`config.mk`:
```
export PLATFORM = ihp-sg13g2
export DESIGN_NAME = uart_tx_sb_ctrl
export DESIGN_NICKNAME = d
export VERILOG_FILES = /design/src/rtl/uart_pkg.sv /design/src/rtl/uart_tx.sv /design/src/rtl/uart_tx_sb_ctrl.sv
export SDC_FILE = /design/constraint.sdc
export NUM_CORES = 1
export LEC_CHECK = 0
export ABC_AREA = 1
export BUFFER_PORTS_ARGS = -buffer_cell sg13g2_buf_2
export CAP_MARGIN = 25
export CORE_AREA = 18 18 159 218
export CTS_CLUSTER_DIAMETER = 30
export DETAILED_ROUTE_END_ITERATION = 7
export DIE_AREA = 0 0 177 236
export GPL_ROUTABILITY_DRIVEN = 0
export GPL_TIMING_DRIVEN = 0
export MAX_ROUTING_LAYER = Metal4
export PLACE_DENSITY = 0.65
export RECOVER_POWER = 50
export SLEW_MARGIN = 10
export SYNTH_ARGS = -nofsm -noshare
export SYNTH_HDL_FRONTEND = slang
export SYNTH_HIERARCHICAL = 1
export SYNTH_SLANG_ARGS = --single-unit
```
`constraint.sdc`:
```
create_clock -name clk_i -period 4.31 [get_ports clk_i]
set_input_delay 0.2155 -clock clk_i [delete_from_list [all_inputs] [get_ports clk_i]]
set_output_delay 0.2155 -clock clk_i [all_outputs]
set_load 0.02 [all_outputs]
```
`src/rtl/uart_pkg.sv`:
```
// uart_pkg: bus register offsets, config reset defaults and tx engine states shared by the uart peripherals
package uart_pkg;
  localparam logic [31:0] REG_DATA = 32'h00;
  localparam logic [31:0] REG_BUSY = 32'h08;
  localparam logic [31:0] REG_BAUD = 32'h0C;
  localparam logic [31:0] REG_PARITY = 32'h10;
  localparam logic [31:0] REG_STOP = 32'h14;
  localparam logic [31:0] REG_RESET = 32'h24;
  localparam logic [16:0] BAUD_DEFAULT = 17'd9600;
  localparam logic PARITY_DEFAULT = 1'b1;
  localparam logic STOP_DEFAULT = 1'b1;
  typedef enum logic [2:0] {IDLE, START, DATA, PARITY, STOP} tx_state_t;
endpackage

```
`src/rtl/uart_tx.sv`:
```
// uart_tx: frame engine (baud accumulator, FSM, shifter); start_i/data_i begin a frame using baudrate_i/parity_en_i/stopbit_i, drives tx_o, busy_o, done_o pulses on the tick ending the last stop bit
module uart_tx import uart_pkg::*; #(
  parameter int unsigned CLK_FREQ_HZ = 10_000_000
) (
  input  logic        clk_i,
  input  logic        rst,
  input  logic        start_i,
  input  logic [7:0]  data_i,
  input  logic [16:0] baudrate_i,
  input  logic        parity_en_i,
  input  logic        stopbit_i,
  output logic        tx_o,
  output logic        busy_o,
  output logic        done_o
);
  tx_state_t state, state_n;
  logic [31:0] acc;
  logic [32:0] sum;
  logic [16:0] baud;
  logic [7:0] sh;
  logic [2:0] cnt;
  logic scnt, par_en, stop2, par, tick;
  assign sum = {1'b0, acc} + 33'(baud);
  assign tick = sum >= 33'(CLK_FREQ_HZ);
  assign busy_o = state != IDLE;
  assign done_o = tick && state == STOP && scnt == stop2;
  assign tx_o = state == START ? 1'b0 : state == DATA ? sh[0] : state == PARITY ? par : 1'b1;
  always_comb begin
    state_n = state;
    if (state == IDLE)
      state_n = start_i ? START : IDLE;
    else if (tick)
      state_n = state == START ? DATA :
                state == DATA ? (cnt == 3'd7 ? (par_en ? PARITY : STOP) : DATA) :
                state == PARITY ? STOP :
                (scnt == stop2 ? IDLE : STOP);
  end
  always_ff @(posedge clk_i) begin
    if (rst) state <= IDLE;
    else state <= state_n;
  end
  always_ff @(posedge clk_i) begin
    if (rst) begin
      acc <= '0;
      baud <= BAUD_DEFAULT;
      par_en <= PARITY_DEFAULT;
      stop2 <= STOP_DEFAULT;
      sh <= '0;
      par <= 1'b0;
      cnt <= '0;
      scnt <= 1'b0;
    end else if (state == IDLE) begin
      if (start_i) begin
        acc <= '0;
        baud <= baudrate_i;
        par_en <= parity_en_i;
        stop2 <= stopbit_i;
        sh <= data_i;
        par <= ^data_i;
        cnt <= '0;
        scnt <= 1'b0;
      end
    end else begin
      acc <= tick ? 32'(sum - 33'(CLK_FREQ_HZ)) : sum[31:0];
      if (tick && state == DATA) begin
        sh <= sh >> 1;
        cnt <= cnt + 3'd1;
      end
      if (tick && state == STOP) scnt <= 1'b1;
    end
  end
endmodule

```
`src/rtl/uart_tx_sb_ctrl.sv`:
```
// uart_tx_sb_ctrl: bus-mapped uart transmitter; addr_i/req_i/write_data_i/write_enable_i bus in, read_data_o registered read, interrupt_request_o/interrupt_return_i frame-done irq, tx_o serial line
module uart_tx_sb_ctrl import uart_pkg::*; #(
  parameter int unsigned CLK_FREQ_HZ = 10_000_000
) (
  input  logic        clk_i,
  input  logic        rst,
  input  logic [31:0] addr_i,
  input  logic        req_i,
  input  logic [31:0] write_data_i,
  input  logic        write_enable_i,
  output logic [31:0] read_data_o,
  output logic        interrupt_request_o,
  input  logic        interrupt_return_i,
  output logic        tx_o
);
  logic [16:0] baudrate;
  logic [7:0] data;
  logic [31:0] rdata;
  logic parity_en, stopbit, wr, rd, cfg_wr, start, soft_rst, rst_all, busy, done, unused_ok;
  assign wr = req_i & write_enable_i;
  assign rd = req_i & ~write_enable_i;
  assign cfg_wr = wr & ~busy;
  assign start = cfg_wr && addr_i == REG_DATA;
  assign soft_rst = wr && addr_i == REG_RESET && write_data_i[0];
  assign rst_all = rst | soft_rst;
  assign unused_ok = ^write_data_i[31:17];
  always_comb
    rdata = addr_i == REG_DATA ? {24'd0, data} :
            addr_i == REG_BUSY ? {31'd0, busy} :
            addr_i == REG_BAUD ? {15'd0, baudrate} :
            addr_i == REG_PARITY ? {31'd0, parity_en} :
            addr_i == REG_STOP ? {31'd0, stopbit} : '0;
  always_ff @(posedge clk_i) begin
    if (rst_all) begin
      baudrate <= BAUD_DEFAULT;
      parity_en <= PARITY_DEFAULT;
      stopbit <= STOP_DEFAULT;
      data <= '0;
      read_data_o <= '0;
      interrupt_request_o <= 1'b0;
    end else begin
      if (start) data <= write_data_i[7:0];
      if (cfg_wr && addr_i == REG_BAUD && write_data_i[16:0] != '0) baudrate <= write_data_i[16:0];
      if (cfg_wr && addr_i == REG_PARITY) parity_en <= write_data_i[0];
      if (cfg_wr && addr_i == REG_STOP) stopbit <= write_data_i[0];
      if (rd) read_data_o <= rdata;
      interrupt_request_o <= done | (interrupt_request_o & ~interrupt_return_i & ~start);
    end
  end
  uart_tx #(.CLK_FREQ_HZ(CLK_FREQ_HZ)) u_tx (
    .clk_i(clk_i),
    .rst(rst_all),
    .start_i(start),
    .data_i(write_data_i[7:0]),
    .baudrate_i(baudrate),
    .parity_en_i(parity_en),
    .stopbit_i(stopbit),
    .tx_o(tx_o),
    .busy_o(busy),
    .done_o(done)
  );
endmodule

```
# [Yosys cells after proc, flatten, opt, wreduce, memory -nomap -nowiden]
# Index checks and enable logic that the tools add are counted.
[word_totals] reg_bits=127 output_inout_bits=34 input_bits=69 word_cells=92
[op_classes] magnitude_cmp=1 n_addsub=3 eq_ne=12 bitwise=11 mux=29 reduce_logical=21
[op_table] cell="two-way mux 32 bit" count=3
[op_table] cell="== test 32 x 4 -> 1 bit (second input constant)" count=2
[op_table] cell="== test 32 x 5 -> 1 bit (second input constant)" count=2
[op_table] cell="two-way mux 17 bit" count=3
[op_table] cell="adder 32 x 17 -> 33 bit" count=1
[op_table] cell="greater-or-equal comparator 33 x 24 -> 1 bit (second input constant)" count=1
[op_table] cell="two-way mux 3 bit" count=11
[op_table] cell="== test 32 x 6 -> 1 bit (second input constant)" count=1
[op_table] cell="zero test 32 bit" count=1
[op_table] cell="subtractor 32 x 24 -> 32 bit (second input constant)" count=1
[op_table] cell="two-way mux 8 bit" count=3
[op_table] cell="nonzero test 17 bit" count=1
[op_table] cell="logical AND 1 bit" count=10
[op_table] cell="two-way mux 1 bit" count=9
[op_table] cell="parity 8 bit" count=1
[op_table] cell="== test 3 x 2 -> 1 bit (second input constant)" count=2
[op_table] cell="== test 3 bit (second input constant)" count=2
[op_table] cell="AND reduction 2 bit" count=3
[op_table] cell="nonzero test 2 bit" count=3
[op_table] cell="bitwise AND 1 bit" count=5
[op_table] cell="NOT 1 bit" count=4
[op_table] cell="adder 3 x 1 -> 3 bit (second input constant)" count=1
[op_table] cell="== test 3 x 1 -> 1 bit (second input constant)" count=1
[op_table] cell="zero test 3 bit" count=1
[op_table] cell="4 further kinds" count=5

# [Longest topological paths before layout]
[depth] word_depth=7 ltp_mapped=34 mapped_depth_nobuf=33

# [Modules after synthesis]
# Netlist, hierarchy kept.
[modules_own_cells] module="uart_tx" area_each_um2=7990.5 cells_per_inst=613 instances=1 seq_area_each_um2=3282.2
[modules_own_cells] module="uart_tx_sb_ctrl" area_each_um2=4332.4 cells_per_inst=302 instances=1 seq_area_each_um2=2204.5

# [Least setup slack after synthesis]
# No wires, ideal clock.
[synth_path] path_kind="reg2reg" from="reg u_tx.baud[1]" to="reg u_tx.sh[6]" n_path_buf=1 synth_period_minus_slack_ns=2.496 required_ns=4.186 setup_slack_ns=1.814 path_stages_with_launch=31 setup_time_ns=0.124 t_arrival_ns=2.372 cell_sequence="dfrbpq_1 xor2_1 nand2_2 nand2_2 nand3_1 nand2_2 nand2_2 nand2_2 nand3_1 nand2_2 nand2_1 nand2_2 nand2_2 nand2_2 nand2_2 nand2_2 nand2_2 nand2_2 nand3_1 inv_2 nand3_1 xnor2_1 nor2_1 nand2_2 nor2_1 nand2_2 nand2_2 nand2_2 buf_8 o21ai_1 a21oi_1"
[synth_via] elab_chain_len=5
[synth_lines] element="start: declaration" line_no="uart_tx.sv:19" rtl="logic [16:0] baud;"
[synth_lines] element="start signal: assignment" line_no="uart_tx.sv:55" rtl="baud <= baudrate_i;"
[synth_lines] element="adder 32 x 17 -> 33 bit" line_no="uart_tx.sv:23" rtl="assign sum = {1'b0, acc} + 33'(baud);"
[synth_lines] element="greater-or-equal comparator 33 x 24 -> 1 bit" line_no="uart_tx.sv:24" rtl="assign tick = sum >= 33'(CLK_FREQ_HZ);"
[synth_lines] element="logical AND 1 bit" line_no="uart_tx.sv:65" rtl="if (tick && state == DATA) begin"
[synth_lines] element="nonzero test 2 bit (no line)"
[synth_lines] element="AND reduction 2 bit (no line)"
[synth_lines] element="end signal: assignment" line_no="uart_tx.sv:58" rtl="sh <= data_i;"
[synth_lines] element="end signal: assignment" line_no="uart_tx.sv:66" rtl="sh <= sh >> 1;"
[synth_lines] element="end: declaration" line_no="uart_tx.sv:20" rtl="logic [7:0] sh;"
# No other way between the ends.
# A chain may end at the register's enable or synchronous reset.

# [Worst setup path after layout]
[layout_path] from="reg u_tx.baud[1]" to="reg interrupt_request_o"
[layout_via] elab_chain_len=5
[layout_lines] element="adder 32 x 17 -> 33 bit" line_no="uart_tx.sv:23"
[layout_lines] element="greater-or-equal comparator 33 x 24 -> 1 bit" line_no="uart_tx.sv:24"
[layout_lines] element="logical AND 1 bit (2 in a row)" line_no="uart_tx.sv:26" rtl="assign done_o = tick && state == STOP && scnt == stop2;"
[layout_lines] element="via done" line_no="uart_tx_sb_ctrl.sv:19" rtl="logic parity_en, stopbit, wr, rd, cfg_wr, start, soft_rst, rst_all, busy, done, unused_ok;"
[layout_lines] element="bitwise OR 1 bit" line_no="uart_tx_sb_ctrl.sv:47" rtl="interrupt_request_o <= done | (interrupt_request_o & ~interrupt_return_i & ~start);"
[layout_lines] element="end signal: assignment" line_no="uart_tx_sb_ctrl.sv:47"
[layout_lines] element="end: declaration" line_no="uart_tx_sb_ctrl.sv:12" rtl="output logic interrupt_request_o,"
# The timed path passes the listed nets, and every way through them passes these cells.

==> results list <==
- For this design, the sink count on the clock tree is 112.
- After detailed placement, the design holds a cell count of 1147.
- Top cells by area, synth: sg13g2_dfrbpq_1, sg13g2_nand2_1, sg13g2_a21oi_1
* Count of pins on the block boundary: 103
- Critical path arrival: 3.64 ns
- STA classifies the critical path startpoint as a flip-flop.
* Vias/cell: 5.38
* Tmin final: 3.47 ns
- The floorplan step set the die width to 177 µm.
* DRT antenna net count: 0
* Critical Path Sink: interrupt_request_o
* Total Negative Setup Slacks: 0 ns
* Final wirelength: 26.0 mm
- Max Root-Sink Buffers: 2
- Gates resized during post-CTS repair numbered 0.
- Filler cell count in the final layout: 1644
- Number of CTS-inserted buffers: 17
- The Yosys step of the flow raised 4 warnings.
* DRC violations left: 0
- Clk Latency, worst-skew pair: 0.30 ns
* Chip Height: 236 µm
- The cell count after synthesis came out at 915.
- Core outline area: 0.0276 mm²
- The initial utilization of the core area, before any placement, comes to 44.6%.
- Number of cells in the finished layout apart from fillers: 1164
* Floorplan row count: 52
* Count of hold-fix buffers inserted at cts: 0
- Dividing the detail-routed wire length by the instance count gives 22.3 µm.
- Max cap viols: 0
* Number of stages on the worst hold path: 3
* Number of buffers added for setup after CTS: 0
* Most common library cell in the layout ignoring fill and taps: sg13g2_nand2_1
- For this design, the slowest cell found on the critical path is sg13g2_dfrbpq_1.
- At the pin with the least slew margin, the transition time is 0.253 ns.
- Proportion of synthesized chip area in sequential cells: 44.5%
- The cell area that synthesis handed to floorplanning was 0.0123 mm².
- Summed over all cells, the static leakage comes to 0.860 µW.
- In the final design database the tool counted 1235 nets.
- Area growth from synthesis to layout: 20.3%
* Most frequent cells in the layout: sg13g2_nand2_1, sg13g2_a21oi_1, sg13g2_dfrbpq_1, sg13g2_tiehi, sg13g2_buf_1
- The root buffer cell chosen for the clock tree is sg13g2_buf_8.
- VDD sags by at most 5.43 mV.
- Status: finished with violations
* Distinct cell type count of the synthesized netlist: 31
* Port buffer count: 72
- Headroom to the max-slew limit came out at 89.9%.
- Summed over all layers, the global routing overflow is 0.
- Final critical-path share of the clock period: 80.4%
- Endpoint kind of the worst setup timing path: flip-flop
- Final Util: 53.6%
- Worst setup slack for register-to-register paths: 0.84 ns
* Number of antenna violations at the first check in global routing: 0
- Most frequent CP cell: sg13g2_nand2_2
- Data required time of the critical path: 4.48 ns
- The count of final hold-check violations came to 0.
- In this run the worst setup path begins at u_tx/baud[1].
- In this run the worst path has a maximum fanout of 8.
- The number of slew-limit violations in the final report was 0.
* Critical path's largest stage delay: 0.20 ns
- Tapcell Cnt: 0
* Count of antenna diodes in the layout: 0
- After clock tree synthesis, the clock-pin slew on the worst setup and hold paths is 0.03 ns.
- Pin count of the biggest net entering global routing: 17
- Top achievable clock speed: 289 MHz
- Count of cells along the worst register-to-register path: 35
* Wire length of the first global-routing pass: 40.6 mm
- Library cell with the largest summed area after synthesis: sg13g2_dfrbpq_1
- Hold_ws: 0.104 ns
- Destination of the worst register-to-register timing path: interrupt_request_o
- Worst min-delay path category: in2reg
* Type of the worst setup path: reg2reg
- Flop and latch count out of synthesis: 112
- The die covers 0.0418 mm².
- Portion of synthesized cell area occupied by the leading cell type: 44.5%
- Between clock sinks in the finished design, the worst skew comes to 0.00576 ns.
- Clock tree from TritonCTS: done
- In this run the mean area of a mapped cell was 13.5 µm².
- Detailed placement ended at an HPWL of 21.5 mm.
- Power Dens Cells: 230 mW/mm²
* Violations in the final reports: fanout limit
- Fraction of final layout cells with drive strength greater than 1: 10.4%
- The number of global-route vias before repair was 6295.
- Detailed routing inserted a total of 6262 vias.
- Number of iterations in the first detailed-routing pass: 5
- CTS built an H-tree with a depth of 4.
- Combined global-route utilization of all metal layers: 12.0%
- Unrepaired setup endpoints after global routing: no
* Post-layout total power: 3410 µW
* DRT iter0 DRCs: 375
- Max-fanout violation count: 1
- The startpoint identified for the worst register-to-register timing path is u_tx/baud[1].
* Number of endpoints failing setup at the final stage: 0
## synth_stat cells
library cell	n
sg13g2_inv_1	97
sg13g2_buf_4	4
sg13g2_or2_1	2
sg13g2_and2_1	3
sg13g2_o21ai_1	71
sg13g2_a221oi_1	2
sg13g2_a21o_1	1
sg13g2_nor2_2	17
sg13g2_tiehi	2
sg13g2_nor2_1	86
sg13g2_nand2_2	26
sg13g2_nor3_1	9
sg13g2_a21oi_2	1
sg13g2_xnor2_1	27
sg13g2_nor4_1	4
sg13g2_nor2b_1	11
sg13g2_nand3_1	44
sg13g2_nand2_1	152
sg13g2_buf_8	2
sg13g2_nor3_2	3
sg13g2_a22oi_1	11
sg13g2_xor2_1	9
sg13g2_tielo	1
sg13g2_buf_2	2
sg13g2_dfrbpq_1	112
sg13g2_inv_2	6
sg13g2_nand3b_1	6
sg13g2_a21oi_1	119
sg13g2_nand4_1	5
sg13g2_nand2b_1	40
sg13g2_buf_1	40
## per-layer routing
layer | global-route usage (%) | vias up | routed length, µm
Metal5 | - | - | 0
Metal4 | 0.584 | 0 | 1220
Metal3 | 11.9 | 138 | 10100
Metal2 | 23.5 | 2718 | 14700
Metal1 | - | 3406 | -
## power by group
group,switching [µW],total [µW],internal (µW)
clock network,291,848,556
logic,594,964,369
registers,54.0,1600,1550
## flip-flops by register name, indices dropped and copies added (netlist names)
| signal | cells |
|---|---|
| data | 8 |
| stopbit | 1 |
| parity_en | 1 |
| u_tx/sh | 8 |
| baudrate | 17 |
| read_data_o | 17 |
| u_tx/par_en | 1 |
| u_tx/par | 1 |
| u_tx/stop2 | 1 |
| u_tx/scnt | 1 |
| u_tx/baud | 17 |
| u_tx/acc | 32 |
| u_tx/cnt | 3 |
| interrupt_request_o | 1 |
| u_tx/state | 3 |
## critical path: cells and delay by family, from the launching register on
kind | cells | cell delay (ns)
buffers and inverters | 6 | 0.75
AO/OA/AOI/OAI | 1 | 0.08
XOR/XNOR | 1 | 0.15
flip-flops | 1 | 0.20
AND/OR/NAND/NOR | 27 | 2.16
## layout make-up
class                           count  area [µm²]  area share (%)
Sequential cell                   112        5490            37.0
Tie cell                          127         922            6.22
Timing Repair Buffer              108         878            5.92
Buffer                             48         410            2.77
Clock buffer                       17         749            5.06
Inverter                          103         572            3.86
Multi-Input combinational cell    649        5800            39.2
## cell families after synthesis
logic type      count (synthesis)  share of synthesized area (%)
compound gates                205                           15.4
flops                         112                           44.5
simple gates                  408                           27.7
xor+xnor                       36                           4.24
buf+inv                       151                           7.99
other cells                     3                          0.177
## worst min path at each step
stage | start | endpoint | slack [ns]
2_1_floorplan | data[1] | data[1] | 0.27
3_3_place_gp | data[5] | data[5] | 0.28
3_5_place_dp | data[7] | data[7] | 0.28
4_1_cts | write_data_i[9] | baudrate[9] | 0.08
5_1_grt | write_data_i[9] | baudrate[9] | 0.09
6_report | write_data_i[9] | baudrate[9] | 0.10
## metrics by stage
stage | area, µm² | setup slack (ns)
after floorplan | 13200 | 1.81
after global placement | 13900 | 1.30
after detailed placement | 14100 | 0.867
after CTS | 14900 | 0.831
after global routing | 14800 | 0.472
final | 14800 | 0.845
Power figures use the tool's default switching activity.
